## src/rtl/fetch_pkg.sv

```systemverilog
// fetch_pkg: shared types and constants for the instruction fetch stage.
package fetch_pkg;

  typedef enum logic [1:0] {
    IDLE = 2'd0,
    RUN  = 2'd1,
    HALT = 2'd2
  } state_t;

  localparam int INSTR_W   = 32;
  localparam int PC_STEP   = 4;
  localparam int BUF_CNT_W = 2;

  localparam logic [INSTR_W-1:0] NOP = 32'h0000_0013;

endpackage

```

## src/rtl/fetch_buf.sv

```systemverilog
// fetch_buf: 2-entry FIFO of {instr, pc}. Entry 0 is always the head, so the
// head outputs keep their last value once the buffer runs empty or is flushed.
module fetch_buf
  import fetch_pkg::*;
#(
  parameter int XLEN = 32
) (
  input  logic                 clk,
  input  logic                 reset,
  input  logic                 push,
  input  logic                 pop,
  input  logic                 flush,
  input  logic [INSTR_W-1:0]   push_instr,
  input  logic [XLEN-1:0]      push_pc,
  output logic [BUF_CNT_W-1:0] count,
  output logic                 head_valid,
  output logic [INSTR_W-1:0]   head_instr,
  output logic [XLEN-1:0]      head_pc
);

  localparam logic [BUF_CNT_W-1:0] EMPTY = BUF_CNT_W'(0);
  localparam logic [BUF_CNT_W-1:0] ONE   = BUF_CNT_W'(1);
  localparam logic [BUF_CNT_W-1:0] FULL  = BUF_CNT_W'(2);

  logic [INSTR_W-1:0] instr0, instr1;
  logic [XLEN-1:0]    pc0, pc1;
  logic               pop_ok, push_ok, push_to_head;

  assign pop_ok       = pop && (count != EMPTY);
  assign push_ok      = push && ((count != FULL) || pop_ok);
  assign push_to_head = (count == EMPTY) || ((count == ONE) && pop_ok);

  // Storage and occupancy; flush only clears the count so the head holds.
  always_ff @(posedge clk or posedge reset) begin
    if (reset) begin
      count  <= EMPTY;
      instr0 <= '0;
      pc0    <= '0;
      instr1 <= '0;
      pc1    <= '0;
    end else if (flush) begin
      count <= EMPTY;
    end else begin
      if (pop_ok && (count == FULL)) begin
        instr0 <= instr1;
        pc0    <= pc1;
      end
      if (push_ok) begin
        if (push_to_head) begin
          instr0 <= push_instr;
          pc0    <= push_pc;
        end else begin
          instr1 <= push_instr;
          pc1    <= push_pc;
        end
      end
      case ({push_ok, pop_ok})
        2'b10:   count <= count + ONE;
        2'b01:   count <= count - ONE;
        default: count <= count;
      endcase
    end
  end

  assign head_valid = (count != EMPTY);
  assign head_instr = instr0;
  assign head_pc    = pc0;

endmodule

```

## src/rtl/instr_fetch.sv

```systemverilog
// instr_fetch: owns the PC and fetch state machine, reads the instruction ROM
// and hands {instr, pc} to decode through fetch_buf.
// Build option FETCH_MISALIGN_CHK_EN adds a sticky fetch_fault output raised
// by a misaligned redirect; without it the redirect target is word-aligned.
module instr_fetch
  import fetch_pkg::*;
#(
  parameter int              XLEN       = 32,
  parameter int              ROM_ADDR_W = 8,
  parameter logic [XLEN-1:0] RESET_PC   = 32'h0000_0000,
  parameter int              BUF_DEPTH  = 2
) (
  input  logic                  clk,
  input  logic                  reset,
  input  logic                  start,
  input  logic                  halt_req,
  input  logic                  redirect_valid,
  input  logic [XLEN-1:0]       redirect_pc,
  output logic [ROM_ADDR_W-1:0] rom_addr,
  output logic                  rom_re,
  output logic                  rom_ce,
  input  logic [INSTR_W-1:0]    rom_data,
  output logic                  out_valid,
  input  logic                  out_ready,
  output logic [INSTR_W-1:0]    out_instr,
  output logic [XLEN-1:0]       out_pc,
`ifdef FETCH_MISALIGN_CHK_EN
  output logic                  fetch_fault,
`endif
  output logic                  busy
);

  state_t                 state;
  logic [XLEN-1:0]        pc;
  logic [XLEN-1:0]        redir_target;
  logic [BUF_CNT_W-1:0]   count;
  logic                   redir, start_ok, misalign;
  logic                   pop, issue, buf_full;

`ifdef FETCH_MISALIGN_CHK_EN
  logic fault;

  assign redir        = redirect_valid && !fault;
  assign start_ok     = start && !fault;
  assign misalign     = (redirect_pc[1:0] != 2'b00);
  assign redir_target = redirect_pc;
  assign fetch_fault  = fault;

  // Sticky fault: once a misaligned target is taken, only reset clears it.
  always_ff @(posedge clk or posedge reset) begin
    if (reset) begin
      fault <= 1'b0;
    end else if (redir && misalign) begin
      fault <= 1'b1;
    end
  end
`else
  assign redir        = redirect_valid;
  assign start_ok     = start;
  assign misalign     = 1'b0;
  assign redir_target = redirect_pc & {{(XLEN-2){1'b1}}, 2'b00};
`endif

  // A redirect discards this cycle's handshake and blocks the fetch.
  assign buf_full = (int'(count) == BUF_DEPTH);
  assign pop      = out_valid && out_ready && !redir;
  assign issue    = (state == RUN) && !redir && (!buf_full || pop);

  assign rom_addr = pc[ROM_ADDR_W+1:2];
  assign rom_re   = issue;
  assign rom_ce   = issue;
  assign busy     = (state == RUN);

  // State machine and PC: redirect outranks fetch, halt and start.
  always_ff @(posedge clk or posedge reset) begin
    if (reset) begin
      state <= IDLE;
      pc    <= RESET_PC;
    end else if (redir) begin
      pc <= redir_target;
      if (halt_req || misalign) begin
        state <= HALT;
      end else begin
        state <= RUN;
      end
    end else begin
      if (issue) begin
        pc <= pc + XLEN'(PC_STEP);
      end
      case (state)
        IDLE:    if (start_ok) state <= RUN;
        RUN:     if (halt_req) state <= HALT;
        default: state <= state;
      endcase
    end
  end

  fetch_buf #(
    .XLEN (XLEN)
  ) u_buf (
    .clk        (clk),
    .reset      (reset),
    .push       (issue),
    .pop        (pop),
    .flush      (redir),
    .push_instr (rom_data),
    .push_pc    (pc),
    .count      (count),
    .head_valid (out_valid),
    .head_instr (out_instr),
    .head_pc    (out_pc)
  );

endmodule
```

## config.mk

```make
export PLATFORM = ihp-sg13g2
export DESIGN_NAME = instr_fetch
export DESIGN_NICKNAME = d
export VERILOG_FILES = /design/src/rtl/fetch_pkg.sv /design/src/rtl/fetch_buf.sv /design/src/rtl/instr_fetch.sv
export SDC_FILE = /design/constraint.sdc
export NUM_CORES = 1
export LEC_CHECK = 0
export BUFFER_PORTS_ARGS = -buffer_cell sg13g2_buf_4
export CAP_MARGIN = 20
export CELL_PAD_IN_SITES_DETAIL_PLACEMENT = 1
export CELL_PAD_IN_SITES_GLOBAL_PLACEMENT = 2
export CORE_ASPECT_RATIO = 1.25
export CORE_MARGIN = 20
export CORE_UTILIZATION = 35
export DETAILED_ROUTE_END_ITERATION = 10
export PLACE_DENSITY = 0.84
export RECOVER_POWER = 25
export SYNTH_ARGS = -nofsm -noshare
export SYNTH_HDL_FRONTEND = slang
export SYNTH_HIERARCHICAL = 1
export SYNTH_SLANG_ARGS = --single-unit
```

## constraint.sdc

```tcl
create_clock -name clk -period 2.5 [get_ports clk]
set_input_delay 0.25 -clock clk [delete_from_list [all_inputs] [get_ports clk]]
set_output_delay 0.25 -clock clk [all_outputs]
set_load 0.02 [all_outputs]
```

Yosys cells after proc, flatten, opt, wreduce, memory -nomap -nowiden

Cells that the tools add are included.

RAM bits: 0
Flip-flop bits (word level): 164
Latch bits: 0
Word-level logic and storage cells: 57
Memories: 0
Input bits: 70
ROM bits: 0
Output and inout bits: 76

Multipliers: 0
Reduce and logical (&&, ||, !) cells: 21
Bitwise operators: 2
Mux-type cells: 15
Equality and inequality tests: 9
Add/sub/neg operators: 3
Magnitude comparators: 0
Shift-type cells: 0
Divide/modulo/power cells: 0

Operators by type and width:

| operator                | number |
|---|---|
| $mux W32                | 8 |
| $add A32 B3 Y32 const B | 1 |
| $mux W2                 | 5 |
| $logic_and A1 B1 Y1     | 8 |
| $pmux W2 S2             | 2 |
| $eq A2 B1 Y1 const B    | 3 |
| $eq A2 B2 Y1 const B    | 3 |
| $ne A3 B3 Y1 const B    | 2 |
| $reduce_and A3 Y1       | 2 |
| $reduce_bool A3 Y1      | 2 |
| $logic_not A2 Y1        | 2 |
| $reduce_bool A2 Y1      | 2 |
| $logic_or A1 B1 Y1      | 3 |
| $add A2 B1 Y2 const B   | 1 |
| $logic_not A1 Y1        | 2 |
| $ne A2 B2 Y1 const B    | 1 |
| $not A1 Y1              | 2 |
| $sub A2 B1 Y2 const B   | 1 |

Logic depth before layout (Yosys ltp)

Gate-level depths: netlist (run 1).

Depth after elaboration: 9
Mapped depth: 12
Depth with buffers taken out: 8

Hierarchy

The synthesis (run 1) kept the hierarchy.

Modules (own cells, without submodules):

| module      | sequential area each (sq um) | instances | cells an instance | area each (sq um) |
|---|---|---|---|---|
| fetch_buf   | 6368.5                       | 1         | 455               | 10588.2 |
| instr_fetch | 1567.6                       | 1         | 245               | 3610.6 |

Worst setup path before layout (run 1)

No wires, ideal clock.

Kind: register -> register
Start: reg u_buf.count[0]
End: reg u_buf.pc0[4] (netlist: u_buf/head_pc[4])
Stages on the path, launching flop included: 13
Path slack: 0.667 ns
Data required time: 2.373 ns
Arrival: 1.706 ns
Setup time: 0.127 ns
Period minus slack after synthesis: 1.833 ns
Path through: dfrbpq_1 -> buf_8 -> or2_2 -> nand2_1 -> a21o_1 -> buf_1 -> nor2_1 -> inv_1 -> nor4_2 -> buf_8 -> buf_16 -> a22oi_1 -> o21ai_1

RTL lines:

| element                           | line              | RTL |
|---|---|---|
| from (decl)                       | fetch_buf.sv:15   | `output logic [BUF_CNT_W-1:0] count,` |
| from (signal assigned)            | fetch_buf.sv:58   | `2'b10: count <= count + ONE;` |
| from (signal assigned)            | fetch_buf.sv:59   | `2'b01: count <= count - ONE;` |
| from (signal assigned)            | fetch_buf.sv:60   | `default: count <= count;` |
| $reduce_bool A2 Y1                | fetch_buf.sv:65   | `assign head_valid = (count != EMPTY);` |
| named net out_valid               | instr_fetch.sv:23 | `output logic out_valid,` |
| $logic_and A1 B1 Y1 (2 in series) | instr_fetch.sv:66 | `assign pop = out_valid && out_ready && !redir;` |
| $logic_or A1 B1 Y1                | instr_fetch.sv:67 | `assign issue = (state == RUN) && !redir && (!buf_full \|\| pop);` |
| $logic_and A1 B1 Y1               | instr_fetch.sv:67 |  |
| named net rom_ce                  | instr_fetch.sv:21 | `output logic rom_ce,` |
| $logic_and A1 B1 Y1               | fetch_buf.sv:30   | `assign push_ok = push && ((count != FULL) \|\| pop_ok);` |
| $mux W32                          | fetch_buf.sv:48   | `if (push_ok) begin` |
| to (signal assigned)              | fetch_buf.sv:46   | `pc0 <= pc1;` |
| to (signal assigned)              | fetch_buf.sv:51   | `pc0 <= push_pc;` |
| to (decl)                         | fetch_buf.sv:26   | `logic [XLEN-1:0] pc0, pc1;` |

The timed path passes the listed nets, and every way through them passes these cells.
A chain may end at the register's enable or synchronous reset.

Worst setup path after layout (run 1)

Start: reg u_buf.count[0]
End: reg u_buf.pc0[16] (netlist: u_buf/head_pc[16])

Longest elaborated chain between the ends: 8

RTL lines:

| element                                        | line                             | RTL |
|---|---|---|
| $reduce_bool A2 Y1                             | fetch_buf.sv:29, fetch_buf.sv:65 |  |
| $logic_and A1 B1 Y1 (2 in series)              | instr_fetch.sv:66                |  |
| $logic_and A1 B1 Y1                            | fetch_buf.sv:29                  | `assign pop_ok = pop && (count != EMPTY);` |
| $logic_and A1 B1 Y1, on equally long branches  | fetch_buf.sv:44, fetch_buf.sv:31 |  |
| $mux W32 or $logic_or A1 B1 Y1 (tied branches) | fetch_buf.sv:44, fetch_buf.sv:31 |  |
| $mux W32                                       | fetch_buf.sv:49                  | `if (push_to_head) begin` |
| $mux W32 *                                     | fetch_buf.sv:48                  |  |

Every way passes the cells marked *; elsewhere a longest branch is shown, timed or not.

==> flow_summary.ini, run 1 <==
[status]
status = complete, but fails checks
failed_checks = fanout limit

[worst_setup_path]
start_kind = flop
r2r-start = u_buf/count[0]
crit_fanout = 8
setup.worst_path.start = u_buf/count[0]
endpoint_kind = flop
reg2reg_depth = 11
critPathRequiredTime_ns = 2.74
r2r_slack_ns = 0.41
critPathTopFamily = simple AND/OR/NAND/NOR gates
critPathSlowestCell = nor4_2
cp_cell_sequence = or2_2 -> nand2_1 -> a21o_1 -> nor2_1 -> inv_1 -> nor4_2 -> buf_8 -> buf_1 -> buf_1 -> a22oi_1 -> o21ai_1
critPathBufInv = 4
r2r-end = u_buf/head_pc[16]
path_common_cell = buf_1
critPathKind = flop to flop
critPathMaxStageDelay_ns = 0.49
cp.arrival_ns = 2.33

[synth]
synth_flop_cell = dfrbpq_1
ys_warn_count = 4
netlist_top_cells_area = dfrbpq_1 (56%), o21ai_1 (10%), mux2_1 (8.3%)
ys_top_cells_by_count = dfrbpq_1 (162), o21ai_1 (162), a22oi_1 (65), mux2_1 (65), nand2_1 (42)
yosysTopAreaCellShare_pct = 55.89
ys_ff_latch = 162
synth_xor_area_share_pct = 1.840
ys_types = 34
muxShareOfSynthArea_pct = 8.306
synth_comb_area_leader = compound AO/OA/AOI/OAI gates
synth_top_area_cell = dfrbpq_1
netlist_area_mm2 = 0.01420
synth_simple_gate_area_share_pct = 9.379
syn_avg_cell_area_um2 = 20.29
ys_seq_area_share_pct = 55.89
synth_compound_area_share_pct = 15.98
syn_inst = 700

[clock_tree]
ctsLongestPathBuffers = 3
htreeDepth = 5
postCtsHoldBufs = 0
cts_tree = built
cts_root_buf = buf_8
cts_resized = 0
cts_setup_buffers = 0
clk_pin_slew_worst_paths_ns = 0.03
cts_inserted_buffers = 49
cts.sinks = 162
clk_latency_ns = 0.37

[power_and_ir_drop]
vdd.ir_drop.worst_mv = 8.165
power_frac_clock_pct = 32.3
switching_power_uw = 1679
combPwrFrac_pct = 14.4
power.internal_uw = 6800
p_seq_share_pct = 53.3
p_sw_share_pct = 19.80
power.density_mw_per_mm2 = 483.0
power.leakage_uw = 1.431

[timing]
drv_slew = 0
slew_headroom_pct = 77.08
rsz0062_at_grt = false
tightest_slew_ns = 0.5748
setup_tns_ns = 0
setup_violations = 0
hold_viol = 0
setup_slack_ns = 0.4054
drv_fanout = 1
period_minus_slack_ns = 2.095
whs_ns = 0.04093
fin_skew_ns = 0.006990
fin_crit_sh_pct = 83.78
fmax_ghz = 0.4774

[cells_and_area]
fillers = 2551
multi_input_area_mm2 = 0.005044
fin_util_pct = 44.49
diodes = 0
final_nets = 1016
ff_latch_area_mm2 = 0.007936
drive_gt1_share_pct = 21.78
fin_area_mm2 = 0.01756
area_growth_syn_to_layout_pct = 23.62

[placed_design]
hpwl_um = 23440
port-buffer-count = 143
pre_cts_ws_ns = 0.3449
dpl_cell_area_mm2 = 0.01606
gp_congestion = 0.5006

[route]
drt_iter0_drc = 246
ant_nets = 0
drc = 0
firstDrtPassIters = 4
drt_wl_total_um = 29560
viasPerCell = 6.202
vias = 5867
drt-wirelength-per-cell_um = 31.24

[grt]
grt_usage_pct = 6.795
grt_pass1_wl_um = 45610
overflow = 0
grt-busiest-layer = Metal2
grt_use_metal4_pct = 0
grtUsagemetal2_pct = 17.44
grt_util_metal3_pct = 10.52
antenna_found_initial = 0
grt_max_degree = 17
grt_pass1_vias = 6397

[floorplan]
core_mm2 = 0.03946
rows = 58
die_y_um = 265.2
die_w_um = 220.2
initial_core_util_pct = 35.99
io_pins = 146
die-area_mm2 = 0.05839
tapCellCount = 0

[min_path]
min_to = pc[6]
hp-start = redirect_pc[6]
worst_hold_path_type = input port to flop
hold_depth = 3

[run]
maxCapViolCount = 0
through the flow:
stage                     total power [uW]  instances
after floorplan                       5116        703
after global placement                5764        894
after detailed placement              5796        895
after CTS                             8559        946
after global routing                  8808        946
final                                 8480        946
worst max-delay path by stage:
stage | end | slack (ns) | cells after the start
floorplan | u_buf/head_pc[4] | 0.67 | 12
CTS | u_buf/head_pc[16] | 0.33 | 11
global placement | u_buf/head_pc[27] | 0.51 | 10
global route | u_buf/head_pc[16] | 0.19 | 11
detailed placement | u_buf/head_pc[16] | 0.34 | 11
finish | u_buf/head_pc[16] | 0.41 | 11
routing by layer:
metal   part of all wire [%]  wire, um  vias to the layer above
Metal1                     -         -                     3170
Metal2                    57     16700                     2672
Metal3                    43     12750                       25
Metal4                  0.35       103                        0
Metal5                     0         0                        -
worst min-delay path: stages:
cell     delay, ns
buf_4         0.06
nand2_1       0.03
o21ai_1       0.04
kinds of logic (layout without fill, tap and decap cells):
logic type | after synthesis | after routing
buffers and inverters | 77 | 320
DFF | 162 | 162
xor gates and xnor gates | 18 | 18
and+or+nand+nor | 141 | 141
other | 1 | 4
AOI/OAI and AO/OA | 236 | 236
muxes | 65 | 65
final cells by class:
type                    instances  share of cell area [%]
flip-flops and latches        162                   45.20
repair buffers                261                   17.02
inverters                       8                  0.2480
multi-input cells             460                   28.73
clock inverters                 2                 0.06201
clock buffers                  49                   8.568
tie cells                       4                  0.1654
registers in the layout, indices dropped and copies added, names as in the netlist:
name / cells
pc: 30
state: 2
u_buf/count: 2
u_buf/head_instr: 32
u_buf/head_pc: 32
u_buf/instr1: 32
u_buf/pc1: 32
power groups by stage:
stage	clock (uW)	sequential, uW	combinational, uW
CTS	2770	4530	1260
global placement	0	4540	1230
global route	2890	4570	1340
detailed placement	0	4550	1240
finish	2740	4520	1220
floorplan	0	4670	445
placed cells by master (no fill, tap or decap), types with 2 or more instances in the layout:
cell type / count
or3_1: 4
xor2_1: 11
nand4_1: 11
inv_1: 10
buf_16: 16
a22oi_1: 65
dfrbpq_1: 162
buf_8: 36
a21o_1: 2
or2_1: 3
nand2_1: 42
nor4_1: 6
nor2_1: 6
buf_2: 8
and4_1: 4
mux2_1: 65
a21oi_1: 6
o21ai_1: 162
nand3_1: 19
nand3b_1: 2
nor2b_1: 14
tielo: 4
buf_4: 142
buf_1: 108
nand2b_1: 4
and2_1: 9
xnor2_1: 7
nor3_1: 5
or4_1: 8
No activity file was read; power rests on OpenSTA's default activity.
==> run 2: changes to the inputs <==
Settings changed: ABC_AREA from default to 1, CORE_UTILIZATION 35 to 33, PLACE_DENSITY 0.84 to 0.85.
Clock period 2.5 ns to 1.7 ns, I/O delays scaled along.
==> flow_summary.ini, run 2 <==
[worst_setup_path]
r2r_slack_ns = -0.55
start_kind = flop
critPathTopFamily = simple AND/OR/NAND/NOR gates
critPathBufInv = 4
endpoint_kind = flop
setup.worst_path.start = pc[2]
cp_cell_sequence = nand2_2 -> nor3_2 -> buf_1 -> nand4_1 -> nor3_2 -> nand4_1 -> buf_1 -> nor3_2 -> nand4_1 -> buf_2 -> nor3_2 -> nand4_1 -> nor3_2 -> buf_2 -> nand3_1 -> nand2_1 -> nand3_1 -> nand2_1
critPathKind = flop to flop
critPathSlowestCell = dfrbpq_2
reg2reg_depth = 18
crit_end = pc[28]
r2r-start = pc[2]
r2r-end = pc[28]
path_common_cell = nor3_2
critPathMaxStageDelay_ns = 0.19
cp_num_cells = 18
crit_fanout = 5
critPathRequiredTime_ns = 1.95
cp.arrival_ns = 2.50

[floorplan]
rows = 60
die_y_um = 272.7
die-area_mm2 = 0.06166
core_mm2 = 0.04213
die_w_um = 226.1
tapCellCount = 0
io_pins = 146
initial_core_util_pct = 33.92

[timing]
rsz0062_at_grt = true
slew_headroom_pct = 90.55
period_minus_slack_ns = 2.249
fin_crit_sh_pct = 132.3
hold_viol = 0
drv_slew = 0
setup_tns_ns = -5.155
setup_slack_ns = -0.5491
drv_fanout = 1
fmax_ghz = 0.4446
setup_violations = 15
tightest_slew_ns = 0.2370
fin_skew_ns = 0.009930

[synth]
ys_seq_area_share_pct = 55.53
synth_top_area_cell = dfrbpq_1
ys_types = 28
syn_avg_cell_area_um2 = 15.06
synth_flop_cell = dfrbpq_1
netlist_area_mm2 = 0.01429
ys_warn_count = 4
yosysMostFrequentCell = nand2_1
ys_ff_latch = 162
netlist_top_cells_area = dfrbpq_1 (56%), nand2_1 (18%), o21ai_1 (9.8%)
yosysTopAreaCellShare_pct = 55.53
syn_inst = 949
ys_top_cells_by_count = nand2_1 (363), dfrbpq_1 (162), o21ai_1 (154), inv_1 (92), buf_2 (29)

[route]
ant_nets = 0
drt_iter0_drc = 279
vias = 7044
drt-wirelength-per-cell_um = 25.28
drt_wl_total_um = 32880
firstDrtPassIters = 4
drc = 0
viasPerCell = 5.414

[grt]
grt_max_degree = 17
grt_util_metal3_pct = 10.89
grtUsagemetal2_pct = 18.65
overflow = 0
grt_usage_pct = 7.185
grt-busiest-layer = Metal2
antenna_found_initial = 0
grt_pass1_wl_um = 51820
grt_use_metal4_pct = 0.1079
grt_pass1_vias = 7803

[clock_tree]
clk_pin_slew_worst_paths_ns = 0.03
clk_latency_ns = 0.37
cts_inserted_buffers = 49
cts.sinks = 162
htreeDepth = 5
ctsLongestPathBuffers = 3
cts_tree = built
cts_root_buf = buf_8

[placed_design]
hpwl_um = 25300
gp_congestion = 0.5074
place_inst = 1192
port-buffer-count = 143

[cells_and_area]
final_nets = 1371
fin_util_pct = 46.02
area_growth_syn_to_layout_pct = 35.65
final_cell_mix = nand2_1 (356), dfrbpq_1 (160), o21ai_1 (154), buf_4 (154), buf_1 (151)
final_common_cell = nand2_1
drive_gt1_share_pct = 19.68
diodes = 0
fin_cells = 1301

[power_and_ir_drop]
power.density_mw_per_mm2 = 710.2
power.leakage_uw = 1.437
vdd.ir_drop.worst_mv = 8.793

[status]
failed_checks = fanout limit, setup timing
status = complete, but fails checks

[min_path]
hold_depth = 3
worst_hold_path_type = input port to flop

[run]
maxCapViolCount = 0
## run 2: where the power goes
group / total (uW) / switching [uW] / internal, uW
registers: 7270 / 433 / 6830
clock network: 4050 / 1260 / 2790
logic: 2450 / 1360 / 1100
## run 2: worst register-to-register path: stages (launching register included)
cell      delay, ns
dfrbpq_2       0.19
nand2_2        0.07
nor3_2         0.13
buf_1          0.09
nand4_1        0.13
nor3_2         0.14
nand4_1        0.13
buf_1          0.10
nor3_2         0.09
nand4_1        0.12
buf_2          0.11
nor3_2         0.08
nand4_1        0.19
nor3_2         0.19
buf_2          0.14
nand3_1        0.09
nand2_1        0.05
nand3_1        0.07
nand2_1        0.04
## run 2: worst min path at each step
stage,end,startpoint
final,u_buf/instr1[25],rom_data[25]
after global placement,u_buf/pc1[10],u_buf/pc1[10]
after floorplan,u_buf/instr1[0],u_buf/instr1[0]
after global routing,u_buf/instr1[25],rom_data[25]
after CTS,u_buf/instr1[0],rom_data[0]
after detailed placement,u_buf/head_instr[18],u_buf/head_instr[18]
## run 2: metal layers
layer	vias up	wire length, um
Metal1	3855	-
Metal2	3132	18640
Metal3	57	13790
Metal4	0	458
Metal5	-	0
## run 2: through the flow
| stage | hold WS [ns] | cell area (um^2) | worst slack (ns) | power, uW |
|---|---|---|---|---|
| final | 0.01536 | 19390 | -0.5491 | 13770 |
| after floorplan | 0.2680 | 14310 | -0.4623 | 8556 |
| after global placement | 0.2764 | 17090 | -0.2879 | 9600 |
| after CTS | 0.0007242 | 19370 | -0.3597 | 13870 |
| after global routing | 0.0006426 | 19390 | -0.7507 | 14390 |
| after detailed placement | 0.2803 | 17100 | -0.3542 | 9697 |
## run 2: logic make-up (layout without fill, tap and decap cells)
family                 count (synthesis)  in the layout  share of synthesized area (%)
AND/OR/NAND/NOR                      428            428                          22.75
AO/OA/AOI/OAI                        191            191                          12.46
flip-flops                           162            162                          55.53
buffers and inverters                156            507                          8.087
XOR/XNOR                              11             11                          1.117
other                                  1              2                        0.05078
## run 2: cell type report
cell class	instances	area (um^2)
timing repair buffer	359	4140
tie	2	14.52
fill	2942	22740
multi-input combinational	630	5235
clock buffer	49	1504
sequential	162	7940
inverter	97	542.5
clock inverter	2	10.89
## run 2: what timing repair did
item                                   in CTS  in global routing
endpoints found under the hold margin      26                  4
setup endpoints to repair                  11                 26
setup buffers                              40                 11
pin swaps                                   1                 10
gates resized for setup                    15                 11
hold buffers                               26                  4
==> run 3: changes to the inputs <==
Settings changed: RECOVER_POWER 25 to 50, SKIP_CTS_REPAIR_TIMING from default to 1.
==> flow_summary.ini, run 3 (same netlist as run 2, synthesis figures left out) <==
[worst_setup_path]
critPathSlowestCell = dfrbpq_2
critPathTopFamily = simple AND/OR/NAND/NOR gates
critPathBufInv = 2
endpoint_kind = flop
critPathRequiredTime_ns = 1.95
critPathKind = flop to flop
path_common_cell = nor3_2
start_kind = flop
r2r-start = pc[3]
cp.arrival_ns = 2.30
cp_cell_sequence = nand2_2 -> nor3_2 -> nand4_1 -> nor3_2 -> nand4_1 -> nor3_2 -> nand4_1 -> buf_2 -> nor3_2 -> nand4_1 -> nor3_2 -> buf_2 -> nand3_1 -> nand2_1 -> nand3_1 -> nand2_1 -> nand2_1
r2r_slack_ns = -0.34
critPathMaxStageDelay_ns = 0.19
crit_fanout = 4
setup.worst_path.start = pc[3]

[power_and_ir_drop]
p_sw_share_pct = 22.17
p_seq_share_pct = 53.2
power.density_mw_per_mm2 = 721.1
switching_power_uw = 3026
power.leakage_uw = 1.461
combPwrFrac_pct = 17.2
power.internal_uw = 10620
power_frac_clock_pct = 29.7
vdd.ir_drop.worst_mv = 8.787

[floorplan]
initial_core_util_pct = 33.92
rows = 60
core_mm2 = 0.04213
tapCellCount = 0
die_w_um = 226.1
die_y_um = 272.7
die-area_mm2 = 0.06166
io_pins = 146

[placed_design]
port-buffer-count = 143
gp_congestion = 0.5074
dpl_cell_area_mm2 = 0.01710
hpwl_um = 25300

[cells_and_area]
final_common_cell = nand2_1
final_nets = 1344
area_growth_syn_to_layout_pct = 32.44
diodes = 0
drive_gt1_share_pct = 17.58
fin_area_mm2 = 0.01893
final_cell_mix = nand2_1 (358), dfrbpq_1 (159), buf_1 (158)

[min_path]
hp-start = rom_data[4]
worst_hold_path_type = input port to flop

[grt]
overflow = 0
grt-busiest-layer = Metal2
grt_usage_pct = 6.910
grt_pass1_vias = 7536
grt_util_metal3_pct = 10.74
grt_pass1_wl_um = 49760
grt_use_metal4_pct = 0
antenna_found_initial = 0
grt_max_degree = 17
grtUsagemetal2_pct = 17.70

[clock_tree]
cts_tree = built
clk_latency_ns = 0.37
ctsLongestPathBuffers = 3
cts_root_buf = buf_8
clk_pin_slew_worst_paths_ns = 0.03
htreeDepth = 5
cts_inserted_buffers = 49
cts.sinks = 162

[timing]
drv_fanout = 1
fin_skew_ns = 0.009190
hold_viol = 0
setup_violations = 10
drv_slew = 0
fin_crit_sh_pct = 120.2
tightest_slew_ns = 0.2380
fmax_ghz = 0.4893
slew_headroom_pct = 90.51
whs_ns = 0.01019
period_minus_slack_ns = 2.044
rsz0062_at_grt = true
setup_slack_ns = -0.3436

[route]
drt-wirelength-per-cell_um = 25.27
drt_wl_total_um = 32200
vias = 6935
drc = 0
ant_nets = 0
drt_iter0_drc = 332
viasPerCell = 5.443
firstDrtPassIters = 6

[run]
maxCapViolCount = 0

[status]
status = complete, but fails checks
failed_checks = fanout limit, setup timing
-- run 3: cell count changes in the layout (fill, tap and decap cells not counted), sizes merged --
cell         change
dlygate4sd3      -4
buf             -23
-- run 3: power by group through the flow --
stage | clock (uW) | sequential [uW] | combinational (uW)
2_1_floorplan | 0 | 7410 | 1150
3_3_place_gp | 0 | 7270 | 2330
3_5_place_dp | 0 | 7310 | 2390
4_1_cts | 4110 | 7270 | 2410
5_1_grt | 4290 | 7350 | 2620
6_report | 4050 | 7260 | 2340
-- run 3: worst paths after layout --
check                                           end  cells past startpoint
worst max-delay path                         pc[31]                     17
worst min-delay path                u_buf/instr1[4]                      3
worst max register to register               pc[31]                     17
worst min register to register    u_buf/head_pc[23]                      2
max in group asynchronous       u_buf/head_instr[8]                      4
min in group asynchronous                  state[1]                      2
-- run 3: per-layer routing --
metal | up-vias | wire [um]
Metal1 | 3801 | -
Metal2 | 3093 | 18290
Metal3 | 41 | 13670
Metal4 | 0 | 234
Metal5 | - | 0
-- run 3: cell type report --
cell class,count,area (um^2)
Multi-Input combinational cell,630,5220
Timing Repair Buffer,332,3692
Sequential cell,162,7942
Clock inverter,2,10.89
Clock buffer,49,1504
Tie cell,2,14.52
Fill cell,2951,23200
Inverter,97,544.3
-- run 3: stage by stage --
step	worst slack, ns	std cells	utilization (%)	power, uW	TNS (ns)
finish	-0.3436	1274	44.93	13650	-2.321
global route	-0.5169	1274	44.93	14260	-4.338
CTS	-0.3747	1243	44.17	13790	-2.972
detailed placement	-0.3542	1192	40.58	9697	-2.459
global placement	-0.2879	1191	40.56	9600	-1.852
floorplan	-0.4623	950	-	8556	-3.317
-- run 3: tightest hold or removal path, stage by stage --
cell     delay (ns)
buf_4          0.06
inv_1          0.05
o21ai_1        0.07
